--- src/rtl/combat_pkg.sv ---
// Shared types, defaults and helpers for the combat scheduler.
// Holds the FSM state type, health width, default timing/damage and sat_sub.
package combat_pkg;

   localparam int HEALTH_W = 8;

   localparam int DEF_MAX_HEALTH      = 100;
   localparam int DEF_DAMAGE          = 10;
   localparam int DEF_WINDUP_CYCLES   = 4;
   localparam int DEF_COOLDOWN_CYCLES = 8;

   // last_grant / attacker encoding
   localparam logic SIDE_P1  = 1'b0;
   localparam logic SIDE_CPU = 1'b1;

   typedef enum logic [2:0] {
      ST_READY    = 3'd0,
      ST_WINDUP   = 3'd1,
      ST_APPLY    = 3'd2,
      ST_COOLDOWN = 3'd3,
      ST_OVER     = 3'd4
   } state_t;

   // Health minus damage, clamped at zero; damage is one bit wider
   // so a doubled hit cannot wrap.
   function automatic logic [HEALTH_W-1:0] sat_sub(
      input logic [HEALTH_W-1:0] h,
      input logic [HEALTH_W:0]   d
   );
      logic [HEALTH_W:0] hx;
      logic [HEALTH_W:0] diff;
      hx   = {1'b0, h};
      diff = hx - d;
      return (hx > d) ? diff[HEALTH_W-1:0] : '0;
   endfunction

endpackage

--- src/rtl/combat_scheduler_phase_timer.sv ---
// Loadable down-counter shared by the windup and cooldown phases.
// Ports: clk, reset, load, load_value -> done (high on the last counted cycle).
module phase_timer #(
   parameter int CW = 4
) (
   input  logic          clk,
   input  logic          reset,
   input  logic          load,
   input  logic [CW-1:0] load_value,
   output logic          done
);

   logic [CW-1:0] count;

   always_ff @(posedge clk or posedge reset) begin
      if (reset) begin
         count <= '0;
      end else if (load) begin
         count <= load_value;
      end else if (count != '0) begin
         count <= count - CW'(1);
      end
   end

   // A phase loaded with N spans N cycles: values N..1, done at 1.
   assign done = (count == CW'(1));

endmodule

--- src/rtl/combat_scheduler.sv ---
// Arbitrates player/CPU attacks through windup, apply and cooldown phases,
// keeps both healths and detects game over. Optional macro: COMBAT_CRIT_EN.
// Ports: clk, reset, start, p1/cpu atk_req and block in;
//        grants, isAttacking flags, healths, game_over, p1_wins out.
module combat_scheduler
   import combat_pkg::*;
#(
   parameter int MAX_HEALTH      = DEF_MAX_HEALTH,
   parameter int DAMAGE          = DEF_DAMAGE,
   parameter int WINDUP_CYCLES   = DEF_WINDUP_CYCLES,
   parameter int COOLDOWN_CYCLES = DEF_COOLDOWN_CYCLES,
   parameter int BLOCK_SHIFT     = 1
) (
   input  logic                clk,
   input  logic                reset,
   input  logic                start,
   input  logic                p1_atk_req,
   input  logic                p1_block,
   input  logic                cpu_atk_req,
   input  logic                cpu_block,
   output logic                p1_grant,
   output logic                cpu_grant,
   output logic                p1_isAttacking,
   output logic                cpu_isAttacking,
   output logic [HEALTH_W-1:0] p1_health_out,
   output logic [HEALTH_W-1:0] cpu_health_out,
   output logic                game_over,
   output logic                p1_wins
);

   localparam int CNT_MAX = (WINDUP_CYCLES > COOLDOWN_CYCLES) ?
                            WINDUP_CYCLES : COOLDOWN_CYCLES;
   localparam int CW = $clog2(CNT_MAX + 1);

   localparam logic [HEALTH_W-1:0] H_MAX    = HEALTH_W'(MAX_HEALTH);
   localparam logic [HEALTH_W:0]   DMG_FULL = (HEALTH_W+1)'(DAMAGE);
   localparam logic [HEALTH_W:0]   DMG_BLK  =
      (HEALTH_W+1)'(DAMAGE >> BLOCK_SHIFT);

   state_t              state;
   logic                last_grant;
   logic                p1_pick;
   logic                cpu_pick;
   logic                timer_load;
   logic [CW-1:0]       timer_val;
   logic                timer_done;
   logic                def_block;
   logic [HEALTH_W-1:0] def_health;
   logic [HEALTH_W:0]   dmg;
   logic [HEALTH_W-1:0] new_health;

   // Player takes the slot when alone, or on a tie if the CPU went last.
   assign p1_pick  = p1_atk_req & (~cpu_atk_req | (last_grant == SIDE_CPU));
   assign cpu_pick = cpu_atk_req & ~p1_pick;

   // READY loads the windup length; APPLY loads the cooldown length.
   assign timer_load = ((state == ST_READY) & (p1_pick | cpu_pick)) |
                       (state == ST_APPLY);
   assign timer_val  = (state == ST_READY) ? CW'(WINDUP_CYCLES)
                                           : CW'(COOLDOWN_CYCLES);

   phase_timer #(
      .CW (CW)
   ) u_timer (
      .clk        (clk),
      .reset      (reset),
      .load       (timer_load),
      .load_value (timer_val),
      .done       (timer_done)
   );

   // last_grant doubles as the current attacker; the other side defends.
   assign def_block  = (last_grant == SIDE_CPU) ? p1_block : cpu_block;
   assign def_health = (last_grant == SIDE_CPU) ? p1_health_out
                                                : cpu_health_out;

`ifdef COMBAT_CRIT_EN
   logic [7:0] lfsr;

   always_ff @(posedge clk or posedge reset) begin
      if (reset) begin
         lfsr <= 8'hA5;
      end else begin
         lfsr <= {lfsr[6:0], lfsr[7] ^ lfsr[5] ^ lfsr[4] ^ lfsr[3]};
      end
   end

   // Block shift first, then the crit doubles whatever is left.
   always_comb begin
      dmg = def_block ? DMG_BLK : DMG_FULL;
      if (lfsr[2:0] == 3'b000) begin
         dmg = {dmg[HEALTH_W-1:0], 1'b0};
      end
   end
`else
   always_comb begin
      dmg = def_block ? DMG_BLK : DMG_FULL;
   end
`endif

   assign new_health = sat_sub(def_health, dmg);

   always_ff @(posedge clk or posedge reset) begin
      if (reset) begin
         state           <= ST_READY;
         last_grant      <= SIDE_CPU;
         p1_grant        <= 1'b0;
         cpu_grant       <= 1'b0;
         p1_isAttacking  <= 1'b0;
         cpu_isAttacking <= 1'b0;
         p1_health_out   <= H_MAX;
         cpu_health_out  <= H_MAX;
         game_over       <= 1'b0;
         p1_wins         <= 1'b0;
      end else begin
         p1_grant  <= 1'b0;
         cpu_grant <= 1'b0;
         unique case (state)
            ST_READY: begin
               if (p1_pick) begin
                  p1_grant       <= 1'b1;
                  p1_isAttacking <= 1'b1;
                  last_grant     <= SIDE_P1;
                  state          <= ST_WINDUP;
               end else if (cpu_pick) begin
                  cpu_grant       <= 1'b1;
                  cpu_isAttacking <= 1'b1;
                  last_grant      <= SIDE_CPU;
                  state           <= ST_WINDUP;
               end
            end
            ST_WINDUP: begin
               if (timer_done) begin
                  p1_isAttacking  <= 1'b0;
                  cpu_isAttacking <= 1'b0;
                  state           <= ST_APPLY;
               end
            end
            ST_APPLY: begin
               if (last_grant == SIDE_CPU) begin
                  p1_health_out <= new_health;
               end else begin
                  cpu_health_out <= new_health;
               end
               if (new_health == '0) begin
                  game_over <= 1'b1;
                  p1_wins   <= (last_grant == SIDE_P1);
                  state     <= ST_OVER;
               end else begin
                  state <= ST_COOLDOWN;
               end
            end
            ST_COOLDOWN: begin
               if (timer_done) begin
                  state <= ST_READY;
               end
            end
            ST_OVER: begin
               if (start) begin
                  p1_health_out  <= H_MAX;
                  cpu_health_out <= H_MAX;
                  game_over      <= 1'b0;
                  p1_wins        <= 1'b0;
                  state          <= ST_READY;
               end
            end
            default: state <= ST_READY;
         endcase
      end
   end

endmodule

--- config.mk ---
export PLATFORM = ihp-sg13g2
export DESIGN_NAME = combat_scheduler
export DESIGN_NICKNAME = d
export VERILOG_FILES = /design/src/rtl/combat_pkg.sv /design/src/rtl/combat_scheduler_phase_timer.sv /design/src/rtl/combat_scheduler.sv
export SDC_FILE = /design/constraint.sdc
export NUM_CORES = 1
export LEC_CHECK = 0
export ABC_AREA = 1
export BUFFER_PORTS_ARGS = -buffer_cell sg13g2_buf_2
export CORE_MARGIN = 35
export CORE_UTILIZATION = 51
export DETAILED_ROUTE_END_ITERATION = 8
export PLACE_DENSITY_LB_ADDON = 0.3
export SLEW_MARGIN = 10
export SYNTH_ARGS = -nofsm -noshare
export SYNTH_HDL_FRONTEND = slang
export SYNTH_SLANG_ARGS = --single-unit
--- constraint.sdc ---
create_clock -name clk -period 1.4 [get_ports clk]
set_input_delay 0.28 -clock clk [delete_from_list [all_inputs] [get_ports clk]]
set_output_delay 0.28 -clock clk [all_outputs]
set_load 0.02 [all_outputs]
--- ihp-sg13g2_excerpts/config.mk ---
# Excerpt of ihp-sg13g2/config.mk
# A value set with ?= is a default, which the design's own settings replace.
export DONT_USE_CELLS += \
sg13g2_lgcp_1 \
sg13g2_sighold \
sg13g2_slgcp_1 \
sg13g2_dfrbp_2
export CORE_MARGIN ?= 17.5
export PLACE_DENSITY ?= 0.65
export MIN_ROUTING_LAYER    ?= Metal2
export MAX_ROUTING_LAYER    ?= Metal5
--- ihp-sg13g2_excerpts/tech.lef ---
# Excerpt of ihp-sg13g2/lef/sg13g2_tech.lef
LAYER Metal1
  TYPE ROUTING ;
  DIRECTION HORIZONTAL ;
  PITCH 0.42 ;
  WIDTH 0.16 ;
END Metal1
LAYER Metal2
  TYPE ROUTING ;
  DIRECTION VERTICAL ;
  PITCH 0.48 ;
  WIDTH 0.20 ;
END Metal2
LAYER Metal3
  TYPE ROUTING ;
  DIRECTION HORIZONTAL ;
  PITCH 0.42 ;
  WIDTH 0.20 ;
END Metal3
LAYER Metal4
  TYPE ROUTING ;
  DIRECTION VERTICAL ;
  PITCH 0.48 ;
  WIDTH 0.20 ;
END Metal4
LAYER Metal5
  TYPE ROUTING ;
  DIRECTION HORIZONTAL ;
  PITCH 0.42 ;
  WIDTH 0.20 ;
END Metal5
# Excerpt of ihp-sg13g2/lef/sg13g2_stdcell.lef
SITE CoreSite
  CLASS CORE ;
  SIZE 0.48 BY 3.78 ;
END CoreSite
--- ihp-sg13g2_excerpts/setRC.tcl ---
# Excerpt of ihp-sg13g2/setRC.tcl
# kohm/um and pF/um, for estimates until the routed wires are extracted.
set_layer_rc -layer Metal2 -resistance 2.53519E-03 -capacitance 1.69121E-04
set_layer_rc -layer Metal3 -resistance 1.54329E-03 -capacitance 1.82832E-04
set_layer_rc -layer Metal4 -resistance 6.31424E-04 -capacitance 1.66454E-04
set_layer_rc -layer Metal5 -resistance 6.84051E-04 -capacitance 8.57431E-05
set_wire_rc -signal -resistance 2.07259E-03 -capacitance 1.73072E-04
set_wire_rc -clock -resistance 2.48603E-03 -capacitance 1.44812E-04
--- ihp-sg13g2_excerpts/cells.lib ---
/* Parts of the Liberty data used for synthesis and timing (excerpt, values as in the source). It
   holds, for a selection of cell families, the type with the most total area after synthesis of run
   1. Some cells of the worst setup path after layout of run 1 are included. Delay tables are given
   for some arcs of that path, cut to the rows and columns near its slews and loads. Where several
   tables fit an arc's edges, the slowest sets its delay; tables that set no delay on this path are
   left out. Further tables are examples, with their first few index points only. Other cells,
   attributes and tables are omitted. */
/* ihp-sg13g2/lib/sg13g2_stdcell_typ_1p20V_25C.lib */
library (sg13g2_stdcell_typ_1p20V_25C) {
  delay_model : table_lookup;
  capacitive_load_unit (1,pf);
  leakage_power_unit : "1pW";
  time_unit : "1ns";
  voltage_unit : "1V";
  nom_temperature : 25;
  nom_voltage : 1.2;
  operating_conditions (sg13g2_stdcell_typ_1p20V_25C) {
    process : 1;
    temperature : 25;
    voltage : 1.2;
  }
  lu_table_template (TIMING_DELAY_7x7ds1) {
    variable_1 : input_net_transition;
    variable_2 : total_output_net_capacitance;
  }
  power_lut_template (passive_POWER_7x1ds1) {
    variable_1 : input_transition_time;
  }
  cell (sg13g2_buf_8) {
    area : 23.5872;
    pin (X) {
      direction : "output";
      function : "A";
      timing () {
        related_pin : "A";
        timing_sense : positive_unate;
        timing_type : combinational;
        cell_rise (TIMING_DELAY_7x7ds1) {
          index_1 ("0.0186, 0.0966, 0.174, 0.3294");
          index_2 ("0.001, 0.1872, 0.312");
          values ( \
            "0.0558704, 0.128711, 0.172578", \
            "0.0936785, 0.167695, 0.211413", \
            "0.118276, 0.194256, 0.23788", \
            "0.153844, 0.234287, 0.277558" \
          );
        }
      }
    }
    pin (A) {
      direction : "input";
      capacitance : 0.00856578;
    }
  }
  cell (sg13g2_dfrbpq_1) {
    area : 48.9888;
    cell_leakage_power : 510.516;
    pin (Q) {
      direction : "output";
      function : "IQ";
    }
    pin (CLK) {
      direction : "input";
      capacitance : 0.00276968;
      internal_power () {
        rise_power (passive_POWER_7x1ds1) {
          index_1 ("0.0186, 0.0966, 0.174");
          values ( \
            "0.0110468, 0.0106605, 0.0106869" \
          );
        }
      }
    }
    pin (D) {
      direction : "input";
      capacitance : 0.00141962;
    }
    pin (RESET_B) {
      direction : "input";
      capacitance : 0.00508666;
    }
    ff (IQ,IQN) {
      clear : "RESET_B'";
      clocked_on : "CLK";
      next_state : "D";
    }
  }
  cell (sg13g2_dfrbpq_2) {
    area : 50.8032;
    pin (Q) {
      direction : "output";
      function : "IQ";
      timing () {
        related_pin : "CLK";
        timing_sense : non_unate;
        timing_type : rising_edge;
        cell_rise (TIMING_DELAY_7x7ds1) {
          index_1 ("0.0186, 0.0966");
          index_2 ("0.001, 0.0468");
          values ( \
            "0.167479, 0.239245", \
            "0.205028, 0.276785" \
          );
        }
      }
    }
    pin (CLK) {
      direction : "input";
      capacitance : 0.00277906;
    }
    pin (D) {
      direction : "input";
      capacitance : 0.00142328;
    }
    pin (RESET_B) {
      direction : "input";
      capacitance : 0.00513072;
    }
    ff (IQ,IQN) {
      clear : "RESET_B'";
      clocked_on : "CLK";
      next_state : "D";
    }
  }
  cell (sg13g2_inv_1) {
    area : 5.4432;
    cell_leakage_power : 63.0032;
    pin (Y) {
      direction : "output";
      function : "!(A)";
    }
    pin (A) {
      direction : "input";
      capacitance : 0.00286745;
    }
  }
  cell (sg13g2_mux2_1) {
    area : 18.144;
    pin (X) {
      direction : "output";
      function : "(!S*A0)+(S*A1)";
      timing () {
        related_pin : "S";
        timing_sense : negative_unate;
        timing_type : combinational;
        when : "(A0 * !A1)";
        cell_fall (TIMING_DELAY_7x7ds1) {
          index_1 ("0.0186, 0.0966");
          index_2 ("0.001, 0.0234, 0.039");
          values ( \
            "0.138607, 0.204684, 0.240811", \
            "0.171992, 0.237997, 0.274246" \
          );
        }
      }
    }
    pin (A0) {
      direction : "input";
      capacitance : 0.00278055;
    }
    pin (A1) {
      direction : "input";
      capacitance : 0.00288461;
    }
    pin (S) {
      direction : "input";
      capacitance : 0.00505031;
    }
  }
  cell (sg13g2_nand2_1) {
    area : 7.2576;
    cell_leakage_power : 81.2456;
    pin (Y) {
      direction : "output";
      function : "!(A*B)";
      timing () {
        related_pin : "A";
        timing_sense : negative_unate;
        timing_type : combinational;
        cell_fall (TIMING_DELAY_7x7ds1) {
          index_1 ("0.0186, 0.0966");
          index_2 ("0.001, 0.0234");
          values ( \
            "0.0301493, 0.124142", \
            "0.0529312, 0.165599" \
          );
        }
      }
      timing () {
        related_pin : "B";
        timing_sense : negative_unate;
        timing_type : combinational;
        cell_rise (TIMING_DELAY_7x7ds1) {
          index_1 ("0.0186, 0.0966");
          index_2 ("0.001, 0.0234");
          values ( \
            "0.0264791, 0.090237", \
            "0.0522366, 0.133473" \
          );
        }
      }
    }
    pin (A) {
      direction : "input";
      capacitance : 0.00288593;
    }
    pin (B) {
      direction : "input";
      capacitance : 0.00297812;
    }
  }
  cell (sg13g2_nor3_2) {
    area : 16.3296;
    pin (Y) {
      direction : "output";
      function : "!(A+B+C)";
      timing () {
        related_pin : "C";
        timing_sense : negative_unate;
        timing_type : combinational;
        cell_rise (TIMING_DELAY_7x7ds1) {
          index_1 ("0.0186, 0.0966");
          index_2 ("0.001, 0.0468");
          values ( \
            "0.0462979, 0.253526", \
            "0.0695274, 0.282839" \
          );
        }
      }
    }
    pin (A) {
      direction : "input";
      capacitance : 0.00575969;
    }
    pin (B) {
      direction : "input";
      capacitance : 0.0057518;
    }
    pin (C) {
      direction : "input";
      capacitance : 0.00557185;
    }
  }
}
# ---- Use of the excerpt's cells after synthesis of run 1
# lib_cell n area_um2
set synth_cell_usage {}
lappend synth_cell_usage {dfrbpq_1 30 1469.7}
lappend synth_cell_usage {nand2_1 95 689.5}
lappend synth_cell_usage {inv_1 30 163.3}
lappend synth_cell_usage {buf_8 1 23.6}
lappend synth_cell_usage {mux2_1 1 18.1}
lappend synth_cell_usage {{types not in the excerpt (15)} 84 827.3}
lappend synth_cell_usage {total 241 3191.5}

# ---- Cell delays on the worst setup path of the routed design of run 1
# Loads are pin plus wire capacitance. Wire resistance can move a delay away from a plain table lookup.
dict set report layout_launch {
  path_kind {register to register}
  launch_clock_arrival_ns 0.2230
}
# lib_cell pins edge_in_out wire_delay_in_ns in_slew_ns load_cap_pF arc_delay_ns t_out_ns
set layout_arcs {}
lappend layout_arcs {dfrbpq_2 {CLK to Q} {rise to rise} 0.0000 0.0377 0.0465 0.2477 0.4707}
lappend layout_arcs {buf_8 {A to X} {rise to rise} 0.0004 0.1021 0.0224 0.1039 0.5750}
lappend layout_arcs {buf_1 {A to X} {rise to rise} 0.0004 0.0280 0.0164 0.0988 0.6741}
lappend layout_arcs {buf_8 {A to X} {rise to rise} 0.0001 0.0744 0.0185 0.0898 0.7640}
lappend layout_arcs {mux2_1 {S to X} {rise to fall} 0.0003 0.0250 0.0106 0.1696 0.9338}
lappend layout_arcs {nor3_2 {C to Y} {fall to rise} 0.0000 0.0556 0.0109 0.1027 1.0366}
lappend layout_arcs {buf_1 {A to X} {rise to rise} 0.0000 0.1048 0.0076 0.1048 1.1414}
lappend layout_arcs {nand3_1 {C to Y} {rise to fall} 0.0001 0.0424 0.0080 0.1075 1.2490}
lappend layout_arcs {nand2_1 {B to Y} {fall to rise} 0.0001 0.0914 0.0089 0.0787 1.3277}
lappend layout_arcs {nand2_1 {A to Y} {rise to fall} 0.0001 0.0597 0.0054 0.0627 1.3905}
lappend layout_arcs {nand2_1 {A to Y} {fall to rise} 0.0001 0.0613 0.0028 0.0403 1.4309}
dict set report layout_path_end {
  arrival_time_ns 1.4309
  required_ns 1.5108
  slack_ns 0.0799
}

==> results_dict.tcl, run 1 <==
set metrics [dict create \
    hold_viol_final 0 \
    routed_wl_mm 6.21 \
    start_util 0.536 \
    fin_crit_sh 0.943 \
    leakage_nw 154 \
    ant_nets 0 \
    core_area_sq_um 5950 \
    avgRoutedWirePerCell_microns 20.3 \
    synth_compound_area_frac 0.0551 \
    cts_max_level 3 \
    grt_start_max_net_pins 9 \
    yosysTopAreaCell "dfrbpq_1" \
    first_pass_iters 4 \
    cp_max_fo 8 \
    cts_buffers 9 \
    relSlewSlack 0.907 \
    wirelength_metal2_mm 3.36 \
    portBuffers 28 \
    min_to "cpu_grant" \
    gp_congestion 0.499 \
    multi_input_area_sq_um 1540 \
    synth_mux_area_frac 0.00569 \
    synth_comb_area_leader "simple AND/OR/NAND/NOR gates" \
    rsz0062_at_grt "true" \
    clkSlewWorstSetupHoldPaths_ns 0.04 \
    drc 0 \
    grt_usage 0.0382 \
    min_period_ns 1.32 \
    drive_gt1_frac 0.245 \
    max_freq_mhz 758 \
    cts_hold_buf 0 \
    place_area_sq_um 3540 \
    seq_area_sq_um 1470 \
    crit_required_ns 1.51 \
    tap_cells 0 \
    synthXorXnorAreaFrac 0.0273 \
    cts_tree "built" \
    synth_seq_area_share 0.460 \
    end_kind "register" \
    fin_nets 313 \
    n_antenna_cell 0 \
    area_growth_pct 20.1 \
    via_per_inst 5.18 \
    io_pins 29 \
    root_buffer "buf_4" \
    rr_endpoint "p1_health_out[6]" \
    fanout_violations 0 \
    die-area_sq_um 22200 \
    synth_seq_cells 30 \
    antenna_found_initial 0 \
    status "finished clean" \
    drt_first_iter_violations 91 \
    finalInstanceArea_sq_um 3830 \
    dr_wl_metal3_mm 2.71 \
    fillers 312 \
    ir_worst_vdd_uv 28100 \
    rows 20 \
    dieHeight_microns 149 \
    vias 1585 \
    yosysWarnings 1 \
    ys.flop_type "dfrbpq_1" \
    worstPathArrival_ns 1.43 \
    fin_hold_ws_ns 0.278 \
    max-cap-violations 0 \
    min-delay-start "cpu_atk_req" \
    drv_slew 0 \
    metal4WireLength_microns 138 \
    whs_path_depth 3 \
    finClkSkew_ns 0.00689 \
    synth.distinct_cells 20 \
    grt_pass1_vias 1583 \
    syn_nets 248 \
    hold_class "in2reg" \
    p_per_area_nw_per_um2 1180 \
    cts.sinks 30 \
    syn_area_sq_um 3190 \
    grt_pass1_wl_mm 9.30 \
    setup-violations-final 0 \
    crit_path_start_kind "register" \
    netlist_instances 241 \
    die_w_microns 149 \
    cts_buffer_depth 2 \
    crit_type "reg2reg" \
    synth_area_leaders "dfrbpq_1 46%, nand2_1 22%, inv_1 5.1%, nor2_1 3.6%, nand3_1 3.1%" \
    tightest_slew_ns 0.232 \
    rr_startpoint "last_grant" \
    overflow 0 \
    yosysTopAreaCellShare 0.460 \
    synth_simple_gate_area_frac 0.374 \
    ys_top_cells_by_count "95 x nand2_1, 30 x dfrbpq_1, 30 x inv_1" \
    r2r_cells 10 \
    avgSynthCellArea_sq_um 13.2 \
    insertion_delay_ns 0.23 \
    r2r_slack_ns 0.08 \
    yosysMostFrequentCell "nand2_1" \
    dp_hpwl_mm 4.89 \
]
==> repair_timing <==
action                     CTS  global route
hold endpoints to repair     0             0
pin swaps                    0             7
gates resized for setup      1            20
setup buffers                0            11
setup endpoints to repair    4            17
==> metal layers <==
layer / GRT usage / vias to the layer above / part of all wire
Metal5: 0 / - / 0
Metal4: 0 / 0 / 0.022
Metal3: 0.0621 / 24 / 0.44
Metal2: 0.0940 / 663 / 0.54
Metal1: - / 898 / -
==> registers in the layout, summed over array words and instances (netlist names) <==
signal           cells
last_grant           1
p1_isAttacking       1
p1_health_out        8
cpu_isAttacking      1
cpu_grant            1
u_timer.count        4
cpu_health_out       8
p1_grant             1
state                3
p1_wins              1
game_over            1
==> cell usage in the layout, fill, tap and decap left out <==
master / n
nand2_1: 79
inv_1: 32
buf_2: 31
dfrbpq_1: 28
nand2_2: 24
buf_1: 23
nor2_1: 16
nand3_1: 11
a21oi_1: 9
buf_4: 9
o21ai_1: 8
nand2b_1: 7
nor3_1: 7
xnor2_1: 5
nor2_2: 2
nor2b_2: 2
nor2b_1: 2
a22oi_1: 2
dfrbpq_2: 2
buf_8: 2
inv_4: 1
mux2_1: 1
nor3_2: 1
xor2_1: 1
inv_2: 1
==> cells by family (layout without fill, tap and decap cells) <==
family	Yosys count	count (layout)
AND/OR/NAND/NOR	151	151
buffers and inverters	34	99
multiplexers	1	1
flip-flops	30	30
AO/OA/AOI/OAI	19	19
XOR/XNOR	6	6
==> critical path, cell delays in order, from the launching register on <==
cell	delay, ns
dfrbpq_2	0.25
buf_8	0.10
buf_1	0.10
buf_8	0.09
mux2_1	0.17
nor3_2	0.10
buf_1	0.10
nand3_1	0.11
nand2_1	0.08
nand2_1	0.06
nand2_1	0.04
==> worst max-delay path by stage <==
stage	from	to	cells past startpoint
floorplan	last_grant	p1_health_out[1]	13
global placement	last_grant	cpu_health_out[1]	13
detailed placement	last_grant	p1_health_out[3]	13
CTS	last_grant	p1_health_out[3]	13
global route	last_grant	p1_health_out[3]	12
finish	last_grant	p1_health_out[6]	10
==> cell type report <==
cell class                 instances  share of cell area
multi-input combinational        177               0.402
sequential                        30               0.384
timing repair buffer              56               0.129
inverter                          32              0.0473
clock buffer                       9              0.0341
clock inverter                     2             0.00284
==> power breakdown <==
part / internal, W / switching, W
combinational: 0.000908 / 0.00129
sequential: 0.00171 / 0.000186
clock: 0.000239 / 0.000207
total: 0.00286 / 0.00168
==> through the flow <==
step	setup TNS [ns]	total power (W)	std cells	setup slack [ns]	util
5_1_grt	-0.0857	0.00487	306	-0.0325	0.644
6_report	0	0.00454	306	0.0799	0.644
2_1_floorplan	0	0.00337	241	0.157	-
3_3_place_gp	0	0.00392	284	0.0693	0.594
4_1_cts	0	0.00441	295	0.0431	0.618
3_5_place_dp	0	0.00395	284	0.0110	0.594
Power figures use the tool's default switching activity.
==> inputs of run 2 (changes only) <==
- GPL_TIMING_DRIVEN: unset -> 0
==> run 2 against run 1 <==
- the run now ends with setup timing unresolved
- sequential cell count unchanged
- clock power about the same
- sequential power about the same
- maximum frequency is 6.9% lower
- largest power group unchanged
- global-route usage is 0.26 points higher
==> results_dict.tcl, run 2 (synthesis gave the netlist of run 1 again) <==
set metrics [dict create \
    grt_usage 0.0408 \
    hold_viol_final 0 \
    core_area_sq_um 5950 \
    worstPathArrival_ns 1.52 \
    ant_nets 0 \
    cts_tree "built" \
    n_antenna_cell 0 \
    failed_checks "setup timing" \
    grt_pass1_vias 1593 \
    clkSlewWorstSetupHoldPaths_ns 0.04 \
    relSlewSlack 0.903 \
    ir_worst_vdd_uv 25000 \
    drc 0 \
    area_growth_pct 25.8 \
    tightest_slew_ns 0.242 \
    portBuffers 28 \
    crit_start "last_grant" \
    cts_max_level 3 \
    root_buffer "buf_4" \
    drive_gt1_frac 0.294 \
    rsz0062_at_grt "true" \
    die-area_sq_um 22200 \
    p_per_area_nw_per_um2 1210 \
    crit_path_start_kind "register" \
    cts_buffer_depth 2 \
    first_pass_iters 4 \
    dp_cells 278 \
    dieHeight_microns 149 \
    via_per_inst 5.28 \
    die_w_microns 149 \
    hold_class "in2reg" \
    setup_slack_ns -0.0173 \
    antenna_found_initial 0 \
    cts.sinks 30 \
    cts_hold_buf 0 \
    end_kind "register" \
    crit_type "reg2reg" \
    insertion_delay_ns 0.22 \
    gp_congestion 0.497 \
    max_freq_mhz 706 \
    top_regs "cpu_health_out x8, p1_health_out x8, u_timer.count x4" \
    final_cell_mix "70 x nand2_1, 33 x nand2_2, 33 x buf_2" \
    grt_pass1_wl_mm 9.87 \
    fin_cells 313 \
    max-cap-violations 0 \
    vias 1654 \
    fanout_violations 0 \
    status "finished with violations" \
    tap_cells 0 \
    fin_nets 320 \
    routed_wl_mm 6.72 \
    leakage_nw 141 \
    place_ws_ns -0.186 \
    io_pins 29 \
    overflow 0 \
    fin_crit_sh 1.01 \
    dp_hpwl_mm 4.90 \
    avgRoutedWirePerCell_microns 21.5 \
    rr_startpoint "last_grant" \
    setup-violations-final 3 \
    cts_buffers 9 \
    min_period_ns 1.42 \
    grt_start_max_net_pins 9 \
    start_util 0.536 \
    cp_max_fo 6 \
    final_common_cell "nand2_1" \
    drt_first_iter_violations 105 \
    rows 20 \
    drv_slew 0 \
    min-delay-start "cpu_atk_req" \
    finClkSkew_ns 0.00666 \
    crit_required_ns 1.51 \
    fillers 333 \
]
-- run 2: cell types whose count changed in the layout (fill, tap and decap cells not counted), sizes merged --
cell,delta
buf,+7
-- run 2: power breakdown --
part	switching, W	internal, W
clock network	0.000209	0.000239
registers	0.000160	0.00171
logic	0.00144	0.00110
total	0.00181	0.00304
-- run 2: critical path, cell delays in order (launching register included) --
cell and delay, ns:
dfrbpq_1 0.18, buf_8 0.09, buf_16 0.07, buf_16 0.07, o21ai_1 0.08, buf_2 0.11
inv_2 0.04, nand2_2 0.03, nand3_1 0.11, nand2_2 0.07, nand2_2 0.08, nand2_2 0.06
nand2_2 0.12, nor2_2 0.12, nand2_2 0.06, nand2_2 0.03
-- run 2: area by class of cell --
| class | count | area (sq um) | share of cell area |
|---|---|---|---|
| Sequential cell | 30 | 1470 | 0.366 |
| Clock inverter | 2 | 10.9 | 0.00271 |
| Clock buffer | 9 | 131 | 0.0325 |
| Inverter | 32 | 181 | 0.0452 |
| Timing Repair Buffer | 61 | 557 | 0.139 |
| Multi-Input combinational cell | 177 | 1600 | 0.398 |
| Buffer | 2 | 68.9 | 0.0172 |
-- run 2: path summary, 6_finish.rpt --
check | slack [ns] | end | depth (start not counted)
hold reg to reg | 0.29 | game_over | 2
hold / removal | 0.28 | cpu_grant | 3
setup / recovery | -0.02 | cpu_health_out[3] | 15
min in group asynchronous | 0.61 | cpu_health_out[2] | 4
max in group asynchronous | 0.70 | cpu_grant | 4
setup reg to reg | -0.02 | cpu_health_out[3] | 15
-- run 2: per-layer routing --
metal / global-route usage / wire (microns)
Metal2: 0.103 / 3650
Metal4: 0 / 254
Metal5: 0 / 11
Metal3: 0.0643 / 2800
-- run 2: per-stage QoR --
step / power, W / utilization / hold slack (ns) / TNS, ns / cell area, sq um
2_1_floorplan: 0.00337 / - / 0.264 / 0 / 3190
4_1_cts: 0.00452 / 0.634 / 0.275 / 0 / 3780
3_5_place_dp: 0.00395 / 0.590 / 0.282 / -2.44 / 3510
6_report: 0.00485 / 0.675 / 0.280 / -0.0311 / 4020
3_3_place_gp: 0.00388 / 0.579 / 0.277 / -0.0909 / 3450
5_1_grt: 0.00521 / 0.675 / 0.275 / -1.40 / 4020
-- run 2: repair_timing --
item,in CTS,in global routing
hold endpoints to repair,0,0
pin swaps,2,11
endpoints found under the setup margin,20,19
resized for setup,10,33
setup buffers,10,16
==> inputs of run 3 (changes only) <==
- CORE_UTILIZATION: 51 -> 57
==> run 3 against run 2 <==
- the run still ends with setup timing unresolved
- first-iteration DRC count grew 12%
- clock skew shrank 0.0022 ns
- largest power group unchanged
- total power grew 1.6%
- wire length grew 6.9%
- non-clock buffer count is the same
- count of clock-buffer cells in the layout is the same
- clock power shrank 0.9%
- final area grew 0.81%
- maximum frequency shrank 3.7%
- cell count is the same
- critical path depth shrank 1
==> results_dict.tcl, run 3 (synthesis gave the netlist of run 1 again) <==
set metrics [dict create \
    max_freq_mhz 679 \
    start_util 0.597 \
    io_pins 29 \
    crit_slowest_cell "dfrbpq_1" \
    cp_slowest_stage_delay_ns 0.18 \
    relSlewSlack 0.907 \
    antenna_found_initial 0 \
    end_kind "register" \
    failed_checks "setup timing" \
    path_buf_inv 4 \
    cts_buffer_depth 2 \
    drt_first_iter_violations 118 \
    dp_cells 278 \
    fin_cells 313 \
    max-cap-violations 0 \
    ir_worst_vdd_uv 15000 \
    n_antenna_cell 0 \
    via_per_inst 5.52 \
    fanout_violations 0 \
    vias 1727 \
    worstPathArrival_ns 1.58 \
    drv_slew 0 \
    min-delay-start "cpu_atk_req" \
    die_w_microns 145 \
    finalSetupTns_ns -0.737 \
    whs_path_depth 3 \
    rr_startpoint "last_grant" \
    fin_crit_sh 1.05 \
    first_pass_iters 4 \
    cp_common_cell "nand2_2" \
    cts.sinks 30 \
    p_per_area_nw_per_um2 1220 \
    place_ws_ns -0.203 \
    path_cells "buf_8 -> buf_16 -> buf_16 -> o21ai_1 -> inv_1 -> nand2_2 -> nand3_1 -> nand2_2 -> nand2_2 -> nand2_2 -> nand2_2 -> nor2b_2 -> nand2_1 -> nand2_1" \
    drc 0 \
    root_buffer "buf_4" \
    area_growth_pct 26.8 \
    core_area_sq_um 5340 \
    top_regs "cpu_health_out x8, p1_health_out x8, u_timer.count x4" \
    dieHeight_microns 145 \
    crit_type "reg2reg" \
    final_cell_mix "66 x nand2_1, 37 x nand2_2, 33 x buf_2" \
    avgRoutedWirePerCell_microns 23.0 \
    crit_required_ns 1.50 \
    tightest_slew_ns 0.234 \
    rsz0062_at_grt "true" \
    grt_start_max_net_pins 9 \
    crit_path_start_kind "register" \
    r2r_slack_ns -0.07 \
    setup_slack_ns -0.0719 \
    rr_endpoint "cpu_health_out[4]" \
    setup-violations-final 16 \
    routed_wl_mm 7.19 \
    fin_nets 320 \
    overflow 0 \
    hold_viol_final 0 \
    ant_nets 0 \
    postLayoutCoreUtil 0.758 \
    grt_usage 0.0432 \
    cts_buffers 9 \
    cts_tree "built" \
    min_period_ns 1.47 \
    insertion_delay_ns 0.22 \
    portBuffers 28 \
    power.total_w 0.00493 \
    min_to "cpu_grant" \
    gp_congestion 0.503 \
    grt_pass1_wl_mm 10.3 \
    grt_pass1_vias 1637 \
    dp_hpwl_mm 4.96 \
    cpLargestDelayFamily "simple AND/OR/NAND/NOR gates" \
    die-area_sq_um 21000 \
    cts_max_level 3 \
    hold_class "in2reg" \
    finClkSkew_ns 0.00445 \
    drive_gt1_frac 0.310 \
    leakage_nw 109 \
    tap_cells 0 \
    final_common_cell "nand2_1" \
    cp_max_fo 4 \
    status "finished with violations" \
    clkSlewWorstSetupHoldPaths_ns 0.04 \
    rows 19 \
    r2r_cells 14 \
]
[run 3: changes by cell type in the layout (fill, tap and decap cells not counted)]
cell,delta
nand2_1,-4
nand2_2,+4
a21oi_1,+1
a21oi_2,-1
buf_1,-1
buf_8,+1
inv_2,-1
inv_4,+1
nor2_1,-1
nor2_2,+1
[run 3: worst max-delay path by stage]
stage          startpoint                end  slack, ns  cells after the start
2_1_floorplan  last_grant   p1_health_out[1]       0.16                     13
3_3_place_gp   last_grant   p1_health_out[3]      -0.01                     14
3_5_place_dp   last_grant   p1_health_out[4]      -0.20                     15
4_1_cts        last_grant   p1_health_out[4]     -0.002                     14
5_1_grt        last_grant   p1_health_out[3]      -0.16                     14
6_report       last_grant  cpu_health_out[4]      -0.07                     14
[run 3: through the flow]
stage,area [sq um],hold WS [ns]
global route,4050,0.275
finish,4050,0.281
global placement,3450,0.278
CTS,3790,0.271
floorplan,3190,0.264
detailed placement,3510,0.283
[run 3: final cells by class]
class / instances / area [sq um]
multi-input combinational: 177 / 1610
sequential: 30 / 1470
fill: 243 / 1300
timing repair buffer: 61 / 573
inverter: 32 / 185
clock buffer: 9 / 131
buffer: 2 / 68.9
clock inverter: 2 / 10.9
[run 3: where the power goes]
group	internal, W	switching (W)	total, W
Sequential	0.00171	0.000170	0.00188
Clock	0.000239	0.000205	0.000444
Combinational	0.00111	0.00150	0.00261
Total	0.00306	0.00187	0.00493
[run 3: tightest hold or removal path: cells and delay by family]
kind                   cells  cell delay (ns)
buffers and inverters      2             0.11
AND/OR/NAND/NOR            1             0.06
[run 3: metal layers]
metal,vias up,routed length [microns],part of all wire,global-route usage
Metal1,909,-,-,-
Metal2,749,3820,0.53,0.114
Metal3,69,2880,0.40,0.0641
Metal4,0,484,0.067,0
Metal5,-,0,0,0
[run 3: timing repair]
action	CTS	global route
endpoints found under the hold margin	0	0
hold buffers	0	0
gates resized for setup	16	33
pin swaps	3	13
setup buffers	8	16
setup endpoints to repair	20	20
